Note: the PDK is modified. The flow below ran on IHP SG13G2 with a modified .lib file, in which the cells' delays, pin capacitances and power were randomly rescaled. The results are therefore not those of the original IHP SG13G2. The other PDK files (.lef, .gds, wire RC) are unchanged.

<file path="config.mk">
export PLATFORM = ihp-sg13g2
export DESIGN_NAME = up3_boot_loader
export DESIGN_NICKNAME = d
export VERILOG_FILES = /design/src/rtl/up3_pkg.sv /design/src/rtl/up3_timeout_ctr.sv /design/src/rtl/up3_boot_loader.sv
export SDC_FILE = /design/constraint.sdc
export NUM_CORES = 1
export LEC_CHECK = 0
export ABC_AREA = 0
export BUFFER_PORTS_ARGS = -buffer_cell sg13g2_buf_4
export CORE_MARGIN = 22
export CORE_UTILIZATION = 60
export CTS_CLUSTER_DIAMETER = 30
export DETAILED_ROUTE_END_ITERATION = 7
export LIB_FILES = /design/modified/sg13g2_stdcell_typ_1p20V_25C.lib
export PLACE_DENSITY = 0.82
export SYNTH_ARGS = -nofsm -noshare
export SYNTH_HDL_FRONTEND = slang
export SYNTH_SLANG_ARGS = --single-unit
</file>
<file path="constraint.sdc">
create_clock -name clk -period 1.2 [get_ports clk]
set_input_delay 0.24 -clock clk [delete_from_list [all_inputs] [get_ports clk]]
set_output_delay 0.24 -clock clk [all_outputs]
set_load 0.1 [all_outputs]
</file>
<file path="src/rtl/up3_pkg.sv">
// Shared UP3 types and widths used by the loader, RAM, PC and IR.
// Holds the loader state encoding (also shown on the debug/LED port).
package up3_pkg;

    localparam int UP3_ADDR_W  = 8;
    localparam int UP3_DATA_W  = 8;
    localparam int UP3_TIMEOUT = 50000;

    typedef enum logic [2:0] {
        LD_IDLE  = 3'd0,
        LD_LEN   = 3'd1,
        LD_LOAD  = 3'd2,
        LD_CHK   = 3'd3,
        LD_DONE  = 3'd4,
        LD_ERROR = 3'd5
    } loader_state_t;

endpackage

</file>
<file path="src/rtl/up3_timeout_ctr.sv">
// Idle-cycle watchdog for the boot loader.
// Ports: clk, reset (async, active-low), i_clear (restart count),
//   i_enable (count while high, held at 0 otherwise),
//   o_expired (high while count sits at TIMEOUT-1 and enabled).
// TIMEOUT=0 disables expiry entirely.
module up3_timeout_ctr #(
    parameter int TIMEOUT = 50000
) (
    input  logic clk,
    input  logic reset,
    input  logic i_clear,
    input  logic i_enable,
    output logic o_expired
);

    localparam int CW = (TIMEOUT > 1) ? $clog2(TIMEOUT) : 1;
    localparam logic [CW-1:0] LIMIT =
        CW'((TIMEOUT > 0) ? TIMEOUT - 1 : 0);

    logic [CW-1:0] r_cnt;
    logic          w_hit;

    assign w_hit     = (TIMEOUT != 0) && (r_cnt == LIMIT);
    assign o_expired = i_enable && w_hit;

    always_ff @(posedge clk or negedge reset) begin
        if (!reset) begin
            r_cnt <= '0;
        end else if (i_clear || !i_enable) begin
            r_cnt <= '0;
        end else if (!w_hit) begin
            r_cnt <= r_cnt + 1'b1;
        end
    end

endmodule

</file>
<file path="src/rtl/up3_boot_loader.sv">
// UP3 program loader: streams a LEN/payload/CHK frame into program RAM
// from address 0, verifies the 8-bit sum, then releases the CPU.
// Ports: clk, reset (async, active-low), start (load pulse),
//   in_data/in_valid/in_ready (byte stream), ram_addr/ram_data/ram_wren
//   (RAM write port), cpu_run (CPU release), done/error (status levels),
//   state (FSM encoding for debug/LEDs).
module up3_boot_loader
    import up3_pkg::*;
#(
    parameter int ADDR_W  = UP3_ADDR_W,
    parameter int DATA_W  = UP3_DATA_W,
    parameter int TIMEOUT = UP3_TIMEOUT
) (
    input  logic              clk,
    input  logic              reset,
    input  logic              start,
    input  logic [DATA_W-1:0] in_data,
    input  logic              in_valid,
    output logic              in_ready,
    output logic [ADDR_W-1:0] ram_addr,
    output logic [DATA_W-1:0] ram_data,
    output logic              ram_wren,
    output logic              cpu_run,
    output logic              done,
    output logic              error,
    output logic [2:0]        state
);

    // LEN byte of zero means a full 2**DATA_W payload
    localparam logic [DATA_W:0] FULL = {1'b1, {DATA_W{1'b0}}};

    loader_state_t     r_state;
    logic [DATA_W:0]   r_count;
    logic [ADDR_W-1:0] r_ptr;
    logic [DATA_W-1:0] r_chk;
    logic [ADDR_W-1:0] r_ram_addr;
    logic [DATA_W-1:0] r_ram_data;
    logic              r_ram_wren;
    logic              r_in_ready;
    logic              r_cpu_run;
    logic              r_done;
    logic              r_error;

    logic w_acc;
    logic w_active;
    logic w_exp;

    assign w_acc    = in_valid && r_in_ready;
    assign w_active = (r_state == LD_LEN) ||
                      (r_state == LD_LOAD) ||
                      (r_state == LD_CHK);

    up3_timeout_ctr #(
        .TIMEOUT (TIMEOUT)
    ) u_tmo (
        .clk       (clk),
        .reset     (reset),
        .i_clear   (w_acc),
        .i_enable  (w_active),
        .o_expired (w_exp)
    );

    always_ff @(posedge clk or negedge reset) begin
        if (!reset) begin
            r_state    <= LD_IDLE;
            r_count    <= '0;
            r_ptr      <= '0;
            r_chk      <= '0;
            r_ram_addr <= '0;
            r_ram_data <= '0;
            r_ram_wren <= 1'b0;
            r_in_ready <= 1'b0;
            r_cpu_run  <= 1'b0;
            r_done     <= 1'b0;
            r_error    <= 1'b0;
        end else begin
            r_ram_wren <= 1'b0;
            unique case (r_state)
                LD_IDLE, LD_DONE, LD_ERROR: begin
                    if (start) begin
                        r_state    <= LD_LEN;
                        r_in_ready <= 1'b1;
                        r_cpu_run  <= 1'b0;
                        r_done     <= 1'b0;
                        r_error    <= 1'b0;
                    end
                end
                LD_LEN: begin
                    if (w_acc) begin
                        r_state <= LD_LOAD;
                        r_count <= (in_data == '0) ? FULL
                                                   : {1'b0, in_data};
                        r_chk   <= in_data;
                        r_ptr   <= '0;
                    end else if (w_exp) begin
                        r_state    <= LD_ERROR;
                        r_error    <= 1'b1;
                        r_in_ready <= 1'b0;
                    end
                end
                LD_LOAD: begin
                    if (w_acc) begin
                        r_ram_wren <= 1'b1;
                        r_ram_addr <= r_ptr;
                        r_ram_data <= in_data;
                        r_ptr      <= r_ptr + 1'b1;
                        r_chk      <= r_chk + in_data;
                        r_count    <= r_count - 1'b1;
                        if (r_count == {{DATA_W{1'b0}}, 1'b1}) begin
                            r_state <= LD_CHK;
                        end
                    end else if (w_exp) begin
                        r_state    <= LD_ERROR;
                        r_error    <= 1'b1;
                        r_in_ready <= 1'b0;
                    end
                end
                LD_CHK: begin
                    if (w_acc) begin
                        r_in_ready <= 1'b0;
                        if (in_data == r_chk) begin
                            r_state   <= LD_DONE;
                            r_done    <= 1'b1;
                            r_cpu_run <= 1'b1;
                        end else begin
                            r_state <= LD_ERROR;
                            r_error <= 1'b1;
                        end
                    end else if (w_exp) begin
                        r_state    <= LD_ERROR;
                        r_error    <= 1'b1;
                        r_in_ready <= 1'b0;
                    end
                end
                default: begin
                    r_state    <= LD_IDLE;
                    r_in_ready <= 1'b0;
                end
            endcase
        end
    end

    assign in_ready = r_in_ready;
    assign ram_addr = r_ram_addr;
    assign ram_data = r_ram_data;
    assign ram_wren = r_ram_wren;
    assign cpu_run  = r_cpu_run;
    assign done     = r_done;
    assign error    = r_error;
    assign state    = r_state;

endmodule

</file>
<file path="ihp-sg13g2_excerpts/config.mk">
# Excerpt of ihp-sg13g2/config.mk
# The design's config.mk overrides what is set with ?=.
export DONT_USE_CELLS += \
sg13g2_lgcp_1 \
sg13g2_sighold \
sg13g2_slgcp_1 \
sg13g2_dfrbp_2
export IO_PLACER_V ?= Metal2
export IO_PLACER_H ?= Metal3
export CORE_MARGIN ?= 17.5
export PLACE_DENSITY ?= 0.65
export MIN_ROUTING_LAYER    ?= Metal2
export MAX_ROUTING_LAYER    ?= Metal5
</file>
<file path="ihp-sg13g2_excerpts/tech.lef">
# Excerpt of ihp-sg13g2/lef/sg13g2_tech.lef
LAYER Metal1
  TYPE ROUTING ;
  DIRECTION HORIZONTAL ;
  PITCH 0.42 ;
  WIDTH 0.16 ;
END Metal1
LAYER Metal2
  TYPE ROUTING ;
  DIRECTION VERTICAL ;
  PITCH 0.48 ;
  WIDTH 0.20 ;
END Metal2
LAYER Metal3
  TYPE ROUTING ;
  DIRECTION HORIZONTAL ;
  PITCH 0.42 ;
  WIDTH 0.20 ;
END Metal3
LAYER Metal4
  TYPE ROUTING ;
  DIRECTION VERTICAL ;
  PITCH 0.48 ;
  WIDTH 0.20 ;
END Metal4
LAYER Metal5
  TYPE ROUTING ;
  DIRECTION HORIZONTAL ;
  PITCH 0.42 ;
  WIDTH 0.20 ;
END Metal5
# Excerpt of ihp-sg13g2/lef/sg13g2_stdcell.lef
SITE CoreSite
  CLASS CORE ;
  SIZE 0.48 BY 3.78 ;
END CoreSite
</file>
<file path="ihp-sg13g2_excerpts/setRC.tcl">
# Excerpt of ihp-sg13g2/setRC.tcl
# kohm/um and pF/um, for estimates until the routed wires are extracted.
set_layer_rc -layer Metal2 -resistance 2.53519E-03 -capacitance 1.69121E-04
set_layer_rc -layer Metal3 -resistance 1.54329E-03 -capacitance 1.82832E-04
set_layer_rc -layer Metal4 -resistance 6.31424E-04 -capacitance 1.66454E-04
set_layer_rc -layer Metal5 -resistance 6.84051E-04 -capacitance 8.57431E-05
set_wire_rc -signal -resistance 2.07259E-03 -capacitance 1.73072E-04
set_wire_rc -clock -resistance 2.48603E-03 -capacitance 1.44812E-04
</file>
<file path="ihp-sg13g2_excerpts/modified/cells.lib">
/* modified .lib (not the original values) */
/* Excerpt of the modified library that the flow read. It holds, for a selection of cell families,
   the type with the most instances after synthesis (run 1). It also covers part of the worst setup
   path after synthesis (run 1). Delay tables are given for some arcs of that path, cut to the rows
   and columns near its slews and loads. Where several tables fit an arc's edges, the slowest sets
   its delay; tables that set no delay on this path are left out. Further tables are examples, with
   their first few index points only. Everything else is left out. */
/* /design/modified/sg13g2_stdcell_typ_1p20V_25C.lib (modified) */
library (sg13g2_stdcell_typ_1p20V_25C) {
  delay_model : table_lookup;
  capacitive_load_unit (1,pf);
  leakage_power_unit : "1pW";
  time_unit : "1ns";
  voltage_unit : "1V";
  nom_voltage : 1.2;
  power_lut_template (POWER_7x7ds1) {
    variable_1 : input_transition_time;
    variable_2 : total_output_net_capacitance;
  }
  lu_table_template (TIMING_DELAY_7x7ds1) {
    variable_1 : input_net_transition;
    variable_2 : total_output_net_capacitance;
  }
  power_lut_template (passive_POWER_7x1ds1) {
    variable_1 : input_transition_time;
  }
  cell (sg13g2_a21oi_1) {
    area : 9.072;
    cell_leakage_power : 91.5816;
    pin (Y) {
      direction : "output";
      function : "!((A1*A2)+B1)";
      max_capacitance : 0.3;
    }
    pin (A1) {
      direction : "input";
      capacitance : 0.00283308;
      rise_capacitance : 0.00280676;
      fall_capacitance : 0.0028594;
    }
    pin (A2) {
      direction : "input";
      capacitance : 0.00286652;
      rise_capacitance : 0.00291007;
      fall_capacitance : 0.00282297;
    }
    pin (B1) {
      direction : "input";
      capacitance : 0.00270559;
      rise_capacitance : 0.00277187;
      fall_capacitance : 0.00263932;
    }
  }
  cell (sg13g2_a221oi_1) {
    area : 14.5152;
    pin (Y) {
      direction : "output";
      function : "!((A1*A2)+(B1*B2)+C1)";
      max_capacitance : 0.3;
      timing () {
        related_pin : "A2";
        timing_sense : negative_unate;
        timing_type : combinational;
        when : "(A1 * B1 * !B2 * !C1)";
        cell_rise (TIMING_DELAY_7x7ds1) {
          index_1 ("0.0186, 0.0966");
          index_2 ("0.001, 0.0234, 0.039");
          values ( \
            "0.0806623, 0.21643, 0.309746", \
            "0.101244, 0.237866, 0.331323" \
          );
        }
      }
    }
    pin (A1) {
      direction : "input";
      capacitance : 0.00278856;
      rise_capacitance : 0.00276477;
      fall_capacitance : 0.00281234;
    }
    pin (A2) {
      direction : "input";
      capacitance : 0.00282232;
      rise_capacitance : 0.00286771;
      fall_capacitance : 0.00277694;
    }
    pin (B1) {
      direction : "input";
      capacitance : 0.00274906;
      rise_capacitance : 0.00274124;
      fall_capacitance : 0.00275688;
    }
    pin (B2) {
      direction : "input";
      capacitance : 0.00283935;
      rise_capacitance : 0.00290013;
      fall_capacitance : 0.00277858;
    }
    pin (C1) {
      direction : "input";
      capacitance : 0.00268455;
      rise_capacitance : 0.00275737;
      fall_capacitance : 0.00261172;
    }
  }
  cell (sg13g2_and2_1) {
    area : 9.072;
    cell_leakage_power : 88.0704;
    pin (X) {
      direction : "output";
      function : "(A*B)";
      max_capacitance : 0.3;
      timing () {
        related_pin : "A";
        timing_sense : positive_unate;
        timing_type : combinational;
        cell_rise (TIMING_DELAY_7x7ds1) {
          index_1 ("0.0186, 0.0966");
          index_2 ("0.001, 0.0234");
          values ( \
            "0.0583418, 0.118872", \
            "0.0866687, 0.148056" \
          );
        }
      }
    }
    pin (A) {
      direction : "input";
      capacitance : 0.00236458;
      rise_capacitance : 0.00236626;
      fall_capacitance : 0.00236289;
    }
    pin (B) {
      direction : "input";
      capacitance : 0.00235859;
      rise_capacitance : 0.00240823;
      fall_capacitance : 0.00230895;
    }
  }
  cell (sg13g2_buf_1) {
    area : 7.2576;
    cell_leakage_power : 87.1504;
    pin (X) {
      direction : "output";
      function : "A";
      max_capacitance : 0.3;
      timing () {
        related_pin : "A";
        timing_sense : positive_unate;
        timing_type : combinational;
        cell_rise (TIMING_DELAY_7x7ds1) {
          index_1 ("0.174, 0.3294");
          index_2 ("0.001, 0.0234, 0.039");
          values ( \
            "0.0902956, 0.148578, 0.186478", \
            "0.11563, 0.176352, 0.214182" \
          );
        }
      }
    }
    pin (A) {
      direction : "input";
      capacitance : 0.00235393;
      rise_capacitance : 0.00238444;
      fall_capacitance : 0.00232341;
    }
  }
  cell (sg13g2_dfrbpq_1) {
    area : 48.9888;
    cell_leakage_power : 326.73;
    pin (Q) {
      direction : "output";
      function : "IQ";
      max_capacitance : 0.3;
      timing () {
        related_pin : "CLK";
        timing_sense : non_unate;
        timing_type : rising_edge;
        cell_rise (TIMING_DELAY_7x7ds1) {
          index_1 ("0.0186, 0.0966");
          index_2 ("0.0648, 0.108, 0.18");
          values ( \
            "0.296333, 0.40153, 0.576806", \
            "0.329688, 0.434955, 0.610342" \
          );
        }
      }
    }
    pin (CLK) {
      direction : "input";
      capacitance : 0.00282507;
      rise_capacitance : 0.00302874;
      fall_capacitance : 0.00258746;
      internal_power () {
        rise_power (passive_POWER_7x1ds1) {
          index_1 ("0.0186, 0.0966");
          values ( \
            "0.00961072, 0.00927463" \
          );
        }
      }
    }
    pin (D) {
      direction : "input";
      capacitance : 0.00144801;
      rise_capacitance : 0.00143772;
      fall_capacitance : 0.00145831;
    }
    pin (RESET_B) {
      direction : "input";
      capacitance : 0.00518839;
      rise_capacitance : 0.00519852;
      fall_capacitance : 0.00517995;
    }
    ff (IQ,IQN) {
      clear : "RESET_B'";
      clocked_on : "CLK";
      next_state : "D";
    }
  }
  cell (sg13g2_inv_1) {
    area : 5.4432;
    cell_leakage_power : 39.692;
    pin (Y) {
      direction : "output";
      function : "!(A)";
      max_capacitance : 0.3;
      timing () {
        related_pin : "A";
        timing_sense : negative_unate;
        timing_type : combinational;
        cell_rise (TIMING_DELAY_7x7ds1) {
          index_1 ("0.0186, 0.0966");
          index_2 ("0.001, 0.0234");
          values ( \
            "0.0201534, 0.083199", \
            "0.0390367, 0.124831" \
          );
        }
      }
    }
    pin (A) {
      direction : "input";
      capacitance : 0.00367034;
      rise_capacitance : 0.00373658;
      fall_capacitance : 0.00360411;
    }
  }
  cell (sg13g2_mux2_1) {
    area : 18.144;
    cell_leakage_power : 135.486;
    pin (X) {
      direction : "output";
      function : "(!S*A0)+(S*A1)";
      max_capacitance : 0.3;
      timing () {
        related_pin : "A1";
        timing_sense : positive_unate;
        timing_type : combinational;
        cell_fall (TIMING_DELAY_7x7ds1) {
          index_1 ("0.0186, 0.0966");
          index_2 ("0.001, 0.0234");
          values ( \
            "0.0572262, 0.101343", \
            "0.0759183, 0.120618" \
          );
        }
      }
      internal_power () {
        related_pin : "S";
        rise_power (POWER_7x7ds1) {
          index_1 ("0.0186, 0.0966, 0.174");
          index_2 ("0.001, 0.0234");
          values ( \
            "0.0139782, 0.0145643", \
            "0.0138376, 0.014394", \
            "0.0137895, 0.0142369" \
          );
        }
      }
    }
    pin (A0) {
      direction : "input";
      capacitance : 0.00258591;
      rise_capacitance : 0.0026254;
      fall_capacitance : 0.00254641;
    }
    pin (A1) {
      direction : "input";
      capacitance : 0.00268269;
      rise_capacitance : 0.00272202;
      fall_capacitance : 0.00264336;
    }
    pin (S) {
      direction : "input";
      capacitance : 0.00469679;
      rise_capacitance : 0.00473983;
      fall_capacitance : 0.00465375;
    }
  }
  cell (sg13g2_nand2_1) {
    area : 7.2576;
    cell_leakage_power : 35.7481;
    pin (Y) {
      direction : "output";
      function : "!(A*B)";
      max_capacitance : 0.3;
    }
    pin (A) {
      direction : "input";
      capacitance : 0.00323224;
      rise_capacitance : 0.00327896;
      fall_capacitance : 0.00318553;
    }
    pin (B) {
      direction : "input";
      capacitance : 0.00333549;
      rise_capacitance : 0.00346755;
      fall_capacitance : 0.00320342;
    }
  }
  cell (sg13g2_nand2_2) {
    area : 10.8864;
    pin (Y) {
      direction : "output";
      function : "!(A*B)";
      max_capacitance : 0.6;
      timing () {
        related_pin : "A";
        timing_sense : negative_unate;
        timing_type : combinational;
        cell_fall (TIMING_DELAY_7x7ds1) {
          index_1 ("0.174, 0.3294, 0.6408");
          index_2 ("0.001, 0.0468, 0.078");
          values ( \
            "0.0471583, 0.160558, 0.216277", \
            "0.0595417, 0.204685, 0.269821", \
            "0.077486, 0.27045, 0.353135" \
          );
        }
      }
    }
    pin (A) {
      direction : "input";
      capacitance : 0.00626261;
      rise_capacitance : 0.00636633;
      fall_capacitance : 0.00615891;
    }
    pin (B) {
      direction : "input";
      capacitance : 0.00639871;
      rise_capacitance : 0.00666659;
      fall_capacitance : 0.00613082;
    }
  }
  cell (sg13g2_nor2_1) {
    area : 7.2576;
    cell_leakage_power : 36.4863;
    pin (Y) {
      direction : "output";
      function : "!(A+B)";
      max_capacitance : 0.3;
    }
    pin (A) {
      direction : "input";
      capacitance : 0.00343597;
      rise_capacitance : 0.00340376;
      fall_capacitance : 0.00346817;
    }
    pin (B) {
      direction : "input";
      capacitance : 0.00329854;
      rise_capacitance : 0.00338183;
      fall_capacitance : 0.00321523;
    }
  }
  cell (sg13g2_nor3_1) {
    area : 9.072;
    pin (Y) {
      direction : "output";
      function : "!(A+B+C)";
      max_capacitance : 0.3;
      timing () {
        related_pin : "B";
        timing_sense : negative_unate;
        timing_type : combinational;
        cell_rise (TIMING_DELAY_7x7ds1) {
          index_1 ("0.0186, 0.0966, 0.174");
          index_2 ("0.001, 0.0234");
          values ( \
            "0.0798883, 0.302585", \
            "0.108061, 0.334761", \
            "0.125914, 0.364149" \
          );
        }
      }
    }
    pin (A) {
      direction : "input";
      capacitance : 0.00340241;
      rise_capacitance : 0.00335625;
      fall_capacitance : 0.00344856;
    }
    pin (B) {
      direction : "input";
      capacitance : 0.00341515;
      rise_capacitance : 0.00340429;
      fall_capacitance : 0.00342602;
    }
    pin (C) {
      direction : "input";
      capacitance : 0.0032756;
      rise_capacitance : 0.00336308;
      fall_capacitance : 0.00318811;
    }
  }
  cell (sg13g2_o21ai_1) {
    area : 9.072;
    cell_leakage_power : 111.443;
    pin (Y) {
      direction : "output";
      function : "!((A1+A2)*B1)";
      max_capacitance : 0.3;
      timing () {
        related_pin : "A2";
        timing_sense : negative_unate;
        timing_type : combinational;
        cell_fall (TIMING_DELAY_7x7ds1) {
          index_1 ("0.0186, 0.0966, 0.174");
          index_2 ("0.001, 0.0234");
          values ( \
            "0.0314579, 0.106938", \
            "0.0500525, 0.134993", \
            "0.060217, 0.158122" \
          );
        }
      }
      internal_power () {
        related_pin : "B1";
        rise_power (POWER_7x7ds1) {
          index_1 ("0.0186, 0.0966, 0.174");
          index_2 ("0.001, 0.0234");
          values ( \
            "0.0021922, 0.00285698", \
            "0.00199367, 0.00255146", \
            "0.00218561, 0.00236421" \
          );
        }
      }
    }
    pin (A1) {
      direction : "input";
      capacitance : 0.00343898;
      rise_capacitance : 0.00353346;
      fall_capacitance : 0.0033445;
    }
    pin (A2) {
      direction : "input";
      capacitance : 0.00340741;
      rise_capacitance : 0.00359809;
      fall_capacitance : 0.00321673;
    }
    pin (B1) {
      direction : "input";
      capacitance : 0.00327382;
      rise_capacitance : 0.00336561;
      fall_capacitance : 0.00318203;
    }
  }
  cell (sg13g2_or4_1) {
    area : 14.5152;
    cell_leakage_power : 53.3669;
    pin (X) {
      direction : "output";
      function : "(A+B+C+D)";
      max_capacitance : 0.3;
      timing () {
        related_pin : "A";
        timing_sense : positive_unate;
        timing_type : combinational;
        cell_rise (TIMING_DELAY_7x7ds1) {
          index_1 ("0.0186, 0.0966, 0.174");
          index_2 ("0.001, 0.0234, 0.039");
          values ( \
            "0.055391, 0.112497, 0.148728", \
            "0.0907166, 0.147697, 0.183941", \
            "0.115127, 0.17312, 0.209232" \
          );
        }
      }
    }
    pin (A) {
      direction : "input";
      capacitance : 0.00326069;
      rise_capacitance : 0.00327729;
      fall_capacitance : 0.0032441;
    }
    pin (B) {
      direction : "input";
      capacitance : 0.00314641;
      rise_capacitance : 0.00319064;
      fall_capacitance : 0.0031022;
    }
    pin (C) {
      direction : "input";
      capacitance : 0.00310513;
      rise_capacitance : 0.00316937;
      fall_capacitance : 0.00304091;
    }
    pin (D) {
      direction : "input";
      capacitance : 0.00300169;
      rise_capacitance : 0.00313308;
      fall_capacitance : 0.00287029;
    }
  }
  cell (sg13g2_xnor2_1) {
    area : 14.5152;
    cell_leakage_power : 124.651;
    pin (Y) {
      direction : "output";
      function : "!(A^B)";
      max_capacitance : 0.3;
      timing () {
        related_pin : "A";
        timing_sense : non_unate;
        timing_type : combinational;
        cell_rise (TIMING_DELAY_7x7ds1) {
          index_1 ("0.0186, 0.0966");
          index_2 ("0.001, 0.0234, 0.039");
          values ( \
            "0.0500444, 0.171502, 0.254239", \
            "0.0753828, 0.201096, 0.284169" \
          );
        }
      }
    }
    pin (A) {
      direction : "input";
      capacitance : 0.00545314;
      rise_capacitance : 0.00548533;
      fall_capacitance : 0.00542094;
    }
    pin (B) {
      direction : "input";
      capacitance : 0.00493566;
      rise_capacitance : 0.00495632;
      fall_capacitance : 0.004915;
    }
  }
}
</file>
The following results are with the modified .lib, not the original.
Word level (Yosys, flattened, before mapping)
Cells that the tools add are included.
{ "totals": {"reg_bits": 64, "input_bits": 12, "output_inout_bits": 24} }
{ "classes": {"addsub": 4, "eq_ne": 17, "n_mux": 36, "n_reduce_logical": 19} }
{ "op_table": {"columns": ["op", "n"], "rows": [
  ["2-to-1 mux 16 bit", 2],
  ["2-to-1 mux 8 bit", 4],
  ["one-hot mux 8 bit (2 select lines)", 2],
  ["2-to-1 mux 9 bit", 3],
  ["2-to-1 mux 3 bit", 6],
  ["one-hot mux 9 bit (2 select lines)", 1],
  ["adder 16 x 1 -> 16 bit (second input constant)", 1],
  ["== test 16 bit (second input constant)", 1],
  ["2-to-1 mux 1 bit", 14],
  ["one-hot mux 3 bit (4 select lines)", 1],
  ["== test 9 x 1 -> 1 bit (second input constant)", 1],
  ["subtractor 9 x 1 -> 9 bit (second input constant)", 1],
  ["adder 8 x 1 -> 8 bit (second input constant)", 1],
  ["adder 8 bit", 1],
  ["== test 8 bit", 1],
  ["zero test 8 bit", 1],
  ["!= test 2 x 1 -> 1 bit (second input constant)", 4],
  ["AND reduction 4 bit", 2],
  ["== test 3 x 2 -> 1 bit (second input constant)", 2],
  ["== test 3 bit (second input constant)", 2],
  ["!= test 2 bit (second input constant)", 3],
  ["!= test 3 bit (second input constant)", 2],
  ["one-hot mux 1 bit (3 select lines)", 2],
  ["AND reduction 2 bit", 3],
  ["11 further kinds", 15]
]} }

Longest topological paths before layout
Gate-level depths: netlist (run 1).
{ "logic_depth": {"ltp_word": 7, "mapped_depth": 9, "depth_no_buf": 7} }

Hierarchy
Synthesis (run 1) repeated with hierarchy kept, for this count alone.
{ "unflattened": {"hier_cells": 424, "area_unflattened_um2": 6765.4} }
{ "modules_own_cells": {"columns": ["module", "n_inst", "cells_per_inst", "area_per_inst_um2", "seq_area_each_um2"], "rows": [
  ["up3_boot_loader", 1, 334, 5226.8, 2351.5],
  ["up3_timeout_ctr", 1, 90, 1538.6, 783.8]
]} }

Worst setup path before layout (run 1)
OpenSTA, ideal clock, no wires.
{ "synth_path": {"path_kind": "flip-flop to flip-flop", "startpoint": "register r_in_ready (netlist: in_ready)", "endpoint": "register r_chk[3]", "t_arrival_ps": 1215, "path_slack_ps": -116, "path_stages_with_launch": 8, "n_path_buf": 1, "synth_period_minus_slack_ps": 1316, "path_cell_list": "dfrbpq_1 -> nand2_2 -> nor3_1 -> buf_1 -> o21ai_1 -> mux2_1 -> a221oi_1 -> a21o_1"} }
{ "synth_between": {"elab_chain_cells": 3, "word_cells_on_any_way": 4} }
{ "synth_lines": {"columns": ["item", "line", "rtl"], "rows": [
  ["start, declared", "up3_boot_loader.sv:39", "logic r_in_ready;"],
  ["start signal, assigned", "up3_boot_loader.sv:72", "r_in_ready <= 1'b0;"],
  ["start signal, assigned", "up3_boot_loader.sv:82", "r_in_ready <= 1'b1;"],
  ["start signal, assigned", "up3_boot_loader.sv:98", "r_in_ready <= 1'b0;"],
  ["logical AND 1 bit *", "up3_boot_loader.sv:48", "assign w_acc = in_valid && r_in_ready;"],
  ["!= test 2 x 1 -> 1 bit (no line)", null, null],
  ["AND reduction 3 bit (no line) *", null, null],
  ["end signal, assigned", "up3_boot_loader.sv:93", "r_chk <= in_data;"],
  ["end signal, assigned", "up3_boot_loader.sv:107", "r_chk <= r_chk + in_data;"],
  ["end, declared", "up3_boot_loader.sv:35", "logic [DATA_W-1:0] r_chk;"]
]} }
Every way passes the cells marked *; elsewhere a longest branch is shown, timed or not.
A chain may end at the register's enable or synchronous reset.

Worst setup path in the final report (run 1)
{ "layout_path": {"startpoint": "register u_tmo.r_cnt[4]", "endpoint": "register u_tmo.r_cnt[15]"} }
{ "layout_between": {"elab_chain_cells": 3, "word_cells_on_any_way": 5} }
{ "layout_lines": {"columns": ["item", "line", "rtl"], "rows": [
  ["start, declared", "up3_timeout_ctr.sv:20", "logic [CW-1:0] r_cnt;"],
  ["start signal, assigned", "up3_timeout_ctr.sv:32", "r_cnt <= r_cnt + 1'b1;"],
  ["adder 16 x 1 -> 16 bit", "up3_timeout_ctr.sv:32", null],
  ["2-to-1 mux 16 bit", "up3_timeout_ctr.sv:31", "end else if (!w_hit) begin"],
  ["2-to-1 mux 16 bit", "up3_timeout_ctr.sv:29", "end else if (i_clear || !i_enable) begin"]
]} }
Parallel ways exist; a longest one is shown, timed or not. The select of a mux whose other input is x is not followed.

Use of the excerpt's cells after synthesis (run 1)
{ "synth_cell_usage": {"columns": ["cell", "n", "total_area_um2"], "rows": [
  ["dfrbpq_1", 64, 3135.3],
  ["o21ai_1", 52, 471.7],
  ["nand2_1", 44, 319.3],
  ["nor2_1", 42, 304.8],
  ["a21oi_1", 25, 226.8],
  ["mux2_1", 24, 435.5],
  ["inv_1", 24, 130.6],
  ["buf_1", 17, 123.4],
  ["nor3_1", 12, 108.9],
  ["xnor2_1", 11, 159.7],
  ["and2_1", 8, 72.6],
  ["a221oi_1", 7, 101.6],
  ["or4_1", 3, 43.5],
  ["nand2_2", 1, 10.9],
  ["types not in the excerpt (20)", 116, 1305.9],
  ["total", 450, 6950.5]
]} }

Cell delays on the worst setup path before layout (run 1)
OpenSTA, ideal clock, no wires.
{ "synth_path_start": {"path_kind": "flip-flop to flip-flop", "launch_clk_at_ns": 0.0000} }
{ "synth_arcs": {"columns": ["cell", "pins", "edges", "input_transition_ns", "fanout", "load_cap_pF", "arc_delay_ns", "t_out_ns"], "rows": [
  ["dfrbpq_1", "CLK to Q", "rise to rise", 0.0000, 4, 0.1125, 0.4044, 0.4044],
  ["nand2_2", "A to Y", "rise to fall", 0.4050, 10, 0.0316, 0.1688, 0.5732],
  ["nor3_1", "B to Y", "fall to rise", 0.1322, 2, 0.0089, 0.1979, 0.7711],
  ["buf_1", "A to X", "rise to rise", 0.1767, 10, 0.0342, 0.1754, 0.9465],
  ["o21ai_1", "A2 to Y", "rise to fall", 0.1289, 1, 0.0026, 0.0609, 1.0075],
  ["mux2_1", "A1 to X", "fall to fall", 0.0366, 1, 0.0028, 0.0650, 1.0725],
  ["a221oi_1", "A2 to Y", "fall to rise", 0.0207, 1, 0.0025, 0.0905, 1.1630],
  ["a21o_1", "B1 to X", "rise to rise", 0.0696, 1, 0.0014, 0.0520, 1.2150]
]} }
{ "synth_path_end": {"t_arrival_ns": 1.2150, "required_ns": 1.0990, "path_slack_ns": -0.1160} }

The following results are with the modified .lib, not the original.
==> summary.md, run 1 <==
| Metric | Value |
|---|---|
| I/O pins | `36` |
| Data arrival, critical path | `1.29 ns` |
| Worst slew pin tran | `0.313 ns` |
| Flop pwr share | `0.559` |
| Yosys Warn Count | `1` |
| Max-fanout violation count | `1` |
| First-pass GRT wire length | `21000 um` |
| Router iterations before antenna repair | `5` |
| Post-DRT Antenna Nets | `0` |
| CTS buffer count | `17` |
| Starting Density | `0.611` |
| Status | `finished, violations left` |
| Net Switching | `0.726 mW` |
| Clock Power Share | `0.411` |
| Starting DRC count in detailed routing | `255` |
| Fin util | `0.712` |
| Comb power frac | `0.030` |
| Synth area leader | `dfrbpq_1` |
| Top FF cell, synth | `dfrbpq_1` |
| Max Freq | `897 MHz` |
| CP startpoint kind | `register` |
| Cell count after synthesis | `450` |
| Top cells by area, synth | `dfrbpq_1, o21ai_1, mux2_1` |
| Reg clk slew, reported paths | `0.03 ns` |
| Maximum VDD drop | `0.00519 V` |
| H-tree Lvls | `4` |
| Fraction of layout cells with a size suffix above 1 | `0.146` |
| Hold Crit Class | `primary input to register` |
| Dpl hpwl | `9650 um` |
| Clk Latency, worst-skew pair | `0.28 ns` |
| Rel. slew slack | `0.875` |
| WHS | `0.116 ns` |
| Critical Path Sink Type | `register` |
| Max Clock Skew | `0.00294 ns` |
| Part of the Yosys area used for sequential elements | `0.451` |
| FF+latch count, synth | `64` |
| Core Region | `11400 um^2` |
| Layout area overhead | `16.5%` |
| Failing checks | `max-fanout violations` |
| Worst Path Max Fanout | `6` |
| Final Net Count | `541` |
| Max_cap viols | `0` |
| Vias in the first global route | `3393` |
| Top-count cell post-synth | `dfrbpq_1` |
| Synth top area share | `0.451` |
| Initial antenna violation count | `0` |
| Die Wd | `152 um` |
| Ant. Diodes | `0` |
| CTS tree | `done` |
| CP Class | `register to register` |
| Rows | `28` |
| Avg Cell Area, Syn | `15.4 um^2` |
| Largest buffer count on any clock path | `2` |
| PortBufs | `35` |
| # clock sinks | `64` |
| Final Hold Fails | `0` |
| GR Overflow Total | `0` |
| Total track usage | `0.0775` |
| Max-slew violation count | `0` |
| Leakage | `153 nW` |
| CP required | `1.38 ns` |
| P_int | `3.70 mW` |
| # Taps | `0` |
| Post-synth top cells | `dfrbpq_1, o21ai_1, nand2_1` |
| Per-cell routed wire length | `23.8 um` |
| Switching Fraction | `0.164` |
| Die Span Y | `152 um` |
| Largest net degree at the start of global routing | `17` |
| Via/cell ratio | `6.42` |
| Final setup fails | `0` |
| Routed vias | `3477` |
| Minimum clock period | `1.11 ns` |
| CTS root buf | `buf_4` |
| Die area | `23000 um^2` |
| Mapped cell area | `6950 um^2` |
| Fin crit share | `0.929` |
| Pwr dens | `547 nW/um^2` |
| Netlist cell types | `34` |
| Syn Nets | `462` |
| GP Congestion | `0.481` |
| Drt drc | `0` |
| DRT Wirelength | `12900 um` |
## kinds of logic (layout without fill, tap and decap cells)
| group | count (synthesis) | after routing | share of synthesized area |
|---|---|---|---|
| compound gates | 108 | 108 | 0.156 |
| mux | 24 | 24 | 0.0627 |
| simple gates | 175 | 175 | 0.219 |
| xor+xnor | 19 | 19 | 0.0397 |
| flops | 64 | 64 | 0.451 |
| buf+inv | 60 | 152 | 0.0715 |
## final timing paths
kind	startpoint	to	slack [ns]	depth (start not counted)
worst min-delay path	in_data[7]	ram_data[7]	0.12	2
min in group asynchronous	reset	r_chk[4]	0.15	1
worst max register to register	u_tmo.r_cnt[4]	u_tmo.r_cnt[15]	0.09	6
max in group asynchronous	reset	u_tmo.r_cnt[1]	0.69	3
worst min register to register	error	error	0.24	2
worst max-delay path	u_tmo.r_cnt[4]	u_tmo.r_cnt[15]	0.09	6
## cell type report
cell class | count | area [um^2]
timing repair buffer | 95 | 987
inverter | 25 | 138
fill | 496 | 3280
sequential | 64 | 3140
multi-input combinational | 326 | 3330
clock buffer | 32 | 501
## critical path, stage by stage, from the launching register on
cell and delay [ns]:
dfrbpq_1 0.21, nand4_1 0.15, nor3_2 0.19, and3_1 0.18, nand4_1 0.11, xnor2_1 0.11, nor2_2 0.05
## flip-flops by register name, summed over array words and instances, names as in the netlist
| signal | count |
|---|---|
| u_tmo.r_cnt | 16 |
| r_count | 9 |
| r_chk | 8 |
| r_ptr | 8 |
| ram_addr | 8 |
| ram_data | 8 |
| state | 3 |
| done | 1 |
| error | 1 |
| in_ready | 1 |
| ram_wren | 1 |
## power by group through the flow
stage	Clock, mW	Sequential [mW]	Combinational (mW)
after floorplan	0	2.50	0.0589
after global placement	0	2.50	0.128
after detailed placement	0	2.50	0.129
after CTS	1.84	2.48	0.130
after global routing	1.94	2.47	0.143
final	1.82	2.48	0.132
## what timing repair did
| item | 4_1_cts | 5_1_grt |
|---|---|---|
| gates resized for setup | 0 | 1 |
| setup buffers | 0 | 1 |
| hold buffers | 0 | 0 |
| setup endpoints to repair | 0 | 4 |
## per-stage QoR
step | TNS (ns) | power [mW] | setup WS [ns] | instances | instance area [um^2]
finish | 0 | 4.43 | 0.0857 | 542 | 8100
global route | -0.00655 | 4.55 | -0.00655 | 542 | 8100
floorplan | 0 | 2.56 | 0.0524 | 450 | 6960
global placement | 0 | 2.62 | 0.00914 | 509 | 7570
detailed placement | -0.00822 | 2.63 | -0.00766 | 509 | 7570
CTS | 0 | 4.45 | 0.0854 | 541 | 8070
## cells in the final DEF (no fill, tap or decap)
cell type and count:
nand2_2 1, nor2_1 42, nand2_1 44, dfrbpq_2 4
inv_1 24, nand3_1 22, xor2_1 8, nor2_2 3
buf_4 39, buf_2 12, and2_1 8, and3_1 1
nand4_1 10, a221oi_1 7, or4_1 3, nor3_1 12
nor4_2 2, xnor2_1 11, dfrbpq_1 60, o21ai_1 52
nor4_1 6, a21oi_1 25, a21o_1 12, nor3_2 1
or2_1 3, inv_2 1, a22oi_1 12, mux2_1 24
buf_8 16, or3_1 2, nand3b_1 2, buf_1 60
nor2b_1 8, nand2b_1 5
## layer usage
layer / vias up / track usage / wire [um] / share of wire
Metal5: - / 0 / 10 / 0.00078
Metal4: 4 / 0 / 600 / 0.047
Metal3: 124 / 0.113 / 5330 / 0.41
Metal2: 1566 / 0.209 / 6950 / 0.54
Metal1: 1783 / - / - / -
Power figures use the tool's default switching activity.
==> run 2, diff against run 1 <==
--- a/config.mk
+++ b/config.mk
@@ -13,6 +13,7 @@
 export DETAILED_ROUTE_END_ITERATION = 7
 export LIB_FILES = /design/modified/sg13g2_stdcell_typ_1p20V_25C.lib
 export PLACE_DENSITY = 0.82
+export SETUP_SLACK_MARGIN = 0.15
 export SYNTH_ARGS = -nofsm -noshare
 export SYNTH_HDL_FRONTEND = slang
 export SYNTH_SLANG_ARGS = --single-unit
The following results are with the modified .lib, not the original.
==> summary.md, run 2 (synthesis results as in run 1) <==
| Metric | Value |
|---|---|
| Status | `finished, violations left` |
| Failing checks | `max-fanout violations` |
| Metal4 routed WL | `1060 um (+76%)` |
| Max-slew violation count | `0 (unchanged)` |
| Starting Density | `0.611 (unchanged)` |
| Die area | `23000 um^2 (unchanged)` |
| Crit-path cells | `nand4_1, nor3_2, and3_2, nand4_1, xnor2_1, nor2_2` |
| Max_cap viols | `0 (unchanged)` |
| Commonest non-fill, non-tap cell in the layout | `buf_1` |
| Most frequent cells in the layout | `buf_1, o21ai_1, dfrbpq_1, nand2_1, buf_4` |
| Maximum VDD drop | `0.00783 V (+51%)` |
| CP startpoint | `u_tmo.r_cnt[7]` |
| Setup repair after global routing missed its margin | `yes` |
| Vias in the first global route | `3425 (+0.94%)` |
| Max FFs per register | `16 (unchanged)` |
| Critical Path Sink Type | `register` |
| Final Hold Fails | `0 (unchanged)` |
| Placed cells | `515 (+1.2%)` |
| Crit path buffers/inverters | `0 (unchanged)` |
| Rel. slew slack | `0.903 (+0.0275)` |
| Worst slew pin tran | `0.244 ns (-0.0690 ns)` |
| Hold Crit Start | `in_data[7]` |
| Layout area overhead | `22.8%` |
| Total track usage | `0.0818 (+0.00424)` |
| Max-fanout violation count | `1 (unchanged)` |
| Post-DRT Antenna Nets | `0 (unchanged)` |
| CP Class | `register to register` |
| Starting DRC count in detailed routing | `315 (+24%)` |
| CTS tree | `done` |
| Worst Path Max Fanout | `4 (-2)` |
| Final setup fails | `0 (unchanged)` |
| GR Overflow Total | `0 (unchanged)` |
| Dpl ws | `0.0284 ns (+0.0361 ns)` |
| Max Clock Skew | `0.00692 ns (+0.00398 ns)` |
| I/O pins | `36 (unchanged)` |
| Setup TNS | `0 ns (unchanged)` |
| Critical R2R Launch | `u_tmo.r_cnt[7]` |
| Minimum clock period | `1.06 ns (-0.0586 ns)` |
| DRT Wirelength | `14700 um (+14%)` |
| Per-cell routed wire length | `25.5 um (+7.3%)` |
| CTS root buf | `buf_4` |
| Clk Latency, worst-skew pair | `0.29 ns (about the same)` |
| H-tree Lvls | `4 (unchanged)` |
| Initial antenna violation count | `0 (unchanged)` |
| CTS buffer count | `17 (unchanged)` |
| Routed vias | `3817 (+9.8%)` |
| Critical Path Most Common Cell | `nand4_1` |
| Top reg by flops | `u_tmo.r_cnt` |
| DRT Metal2 WL | `8080 um (+16%)` |
| Metal3 WL | `5530 um (+3.7%)` |
| Largest net degree at the start of global routing | `17 (unchanged)` |
| PortBufs | `35 (unchanged)` |
| Cell family with most CP delay | `simple AND/OR/NAND/NOR gates` |
| CP max stage cell | `and3_2` |
| CP required | `1.38 ns (about the same)` |
| Fin util | `0.750 (+0.0387)` |
| CTS Hold Buffers Added | `0 (unchanged)` |
| Via/cell ratio | `6.64 (+3.5%)` |
| Die Wd | `152 um (unchanged)` |
| First-pass GRT wire length | `22100 um (+5.1%)` |
| Fin crit share | `0.880 (-0.0488)` |
| Leakage | `142 nW (-7.6%)` |
| Data arrival, critical path | `1.23 ns (-0.06 ns)` |
| Reg clk slew, reported paths | `0.03 ns (about the same)` |
| Drt drc | `0 (unchanged)` |
| Largest registers | `u_tmo.r_cnt x16, r_count x9` |
| # clock sinks | `64 (unchanged)` |
| Worst path max stage delay | `0.18 ns (-0.03 ns)` |
| # Taps | `0 (unchanged)` |
| CP startpoint kind | `register` |
| Router iterations before antenna repair | `5 (unchanged)` |
| Largest buffer count on any clock path | `2 (unchanged)` |
| Ant. Diodes | `0 (unchanged)` |
| Dpl hpwl | `10100 um (+5.1%)` |
| Non-filler instance count after layout | `575 (+6.1%)` |
| Fraction of layout cells with a size suffix above 1 | `0.205 (+0.0595)` |
| Pwr dens | `515 nW/um^2 (-5.9%)` |
| Final Net Count | `577 (+6.7%)` |
| Core Region | `11400 um^2 (unchanged)` |
| Die Span Y | `152 um (unchanged)` |
| Rows | `28 (unchanged)` |
| Worst setup margin | `0.144 ns (+0.0586 ns)` |
| GP Congestion | `0.482 (+0.12%)` |
| Max Freq | `947 MHz (+5.5%)` |
| Hold Crit Class | `primary input to register` |
[run 2: changes by cell type in the layout (fill, tap and decap cells not counted), sizes merged]
| cell | change |
|---|---|
| buf | +33 |
[run 2: layer usage]
layer | track usage | share of wire
Metal5 | 0 | 0.00082
Metal3 | 0.111 | 0.38
Metal4 | 0.000594 | 0.072
Metal2 | 0.231 | 0.55
[run 2: repair_timing]
item,in CTS,in global routing
resized for setup,3,37
pin swaps,7,19
setup endpoints to repair,10,44
setup buffers,6,25
[run 2: area by class of cell]
cell class              count  area (um^2)
multi-input cells         326         3430
flip-flops and latches     64         3160
fillers                   503         2840
repair buffers            131         1330
clock buffers              29          479
inverters                  25          143
[run 2: path summary, 6_finish.rpt]
| check | end | slack [ns] | cells past startpoint |
|---|---|---|---|
| max | u_tmo.r_cnt[15] | 0.14 | 6 |
| min | ram_data[7] | 0.12 | 2 |
| max reg2reg | u_tmo.r_cnt[15] | 0.14 | 6 |
| min reg2reg | ram_data[3] | 0.24 | 2 |
| max in group asynchronous | ram_wren | 0.70 | 3 |
| min in group asynchronous | u_tmo.r_cnt[13] | 0.14 | 1 |
[run 2: where the power goes]
group | total [mW] | switching, mW | internal (mW)
clock | 1.77 | 0.629 | 1.14
combinational | 0.142 | 0.0858 | 0.0559
sequential | 2.48 | 0 | 2.48
total | 4.39 | 0.715 | 3.68
[run 2: per-stage QoR]
| step | power, mW | hold WS, ns | area, um^2 |
|---|---|---|---|
| after floorplan | 2.56 | 0.230 | 7030 |
| after global placement | 2.63 | 0.234 | 7670 |
| after detailed placement | 2.63 | 0.237 | 7670 |
| after CTS | 4.40 | 0.111 | 8220 |
| after global routing | 4.51 | 0.0932 | 8540 |
| final | 4.39 | 0.119 | 8540 |
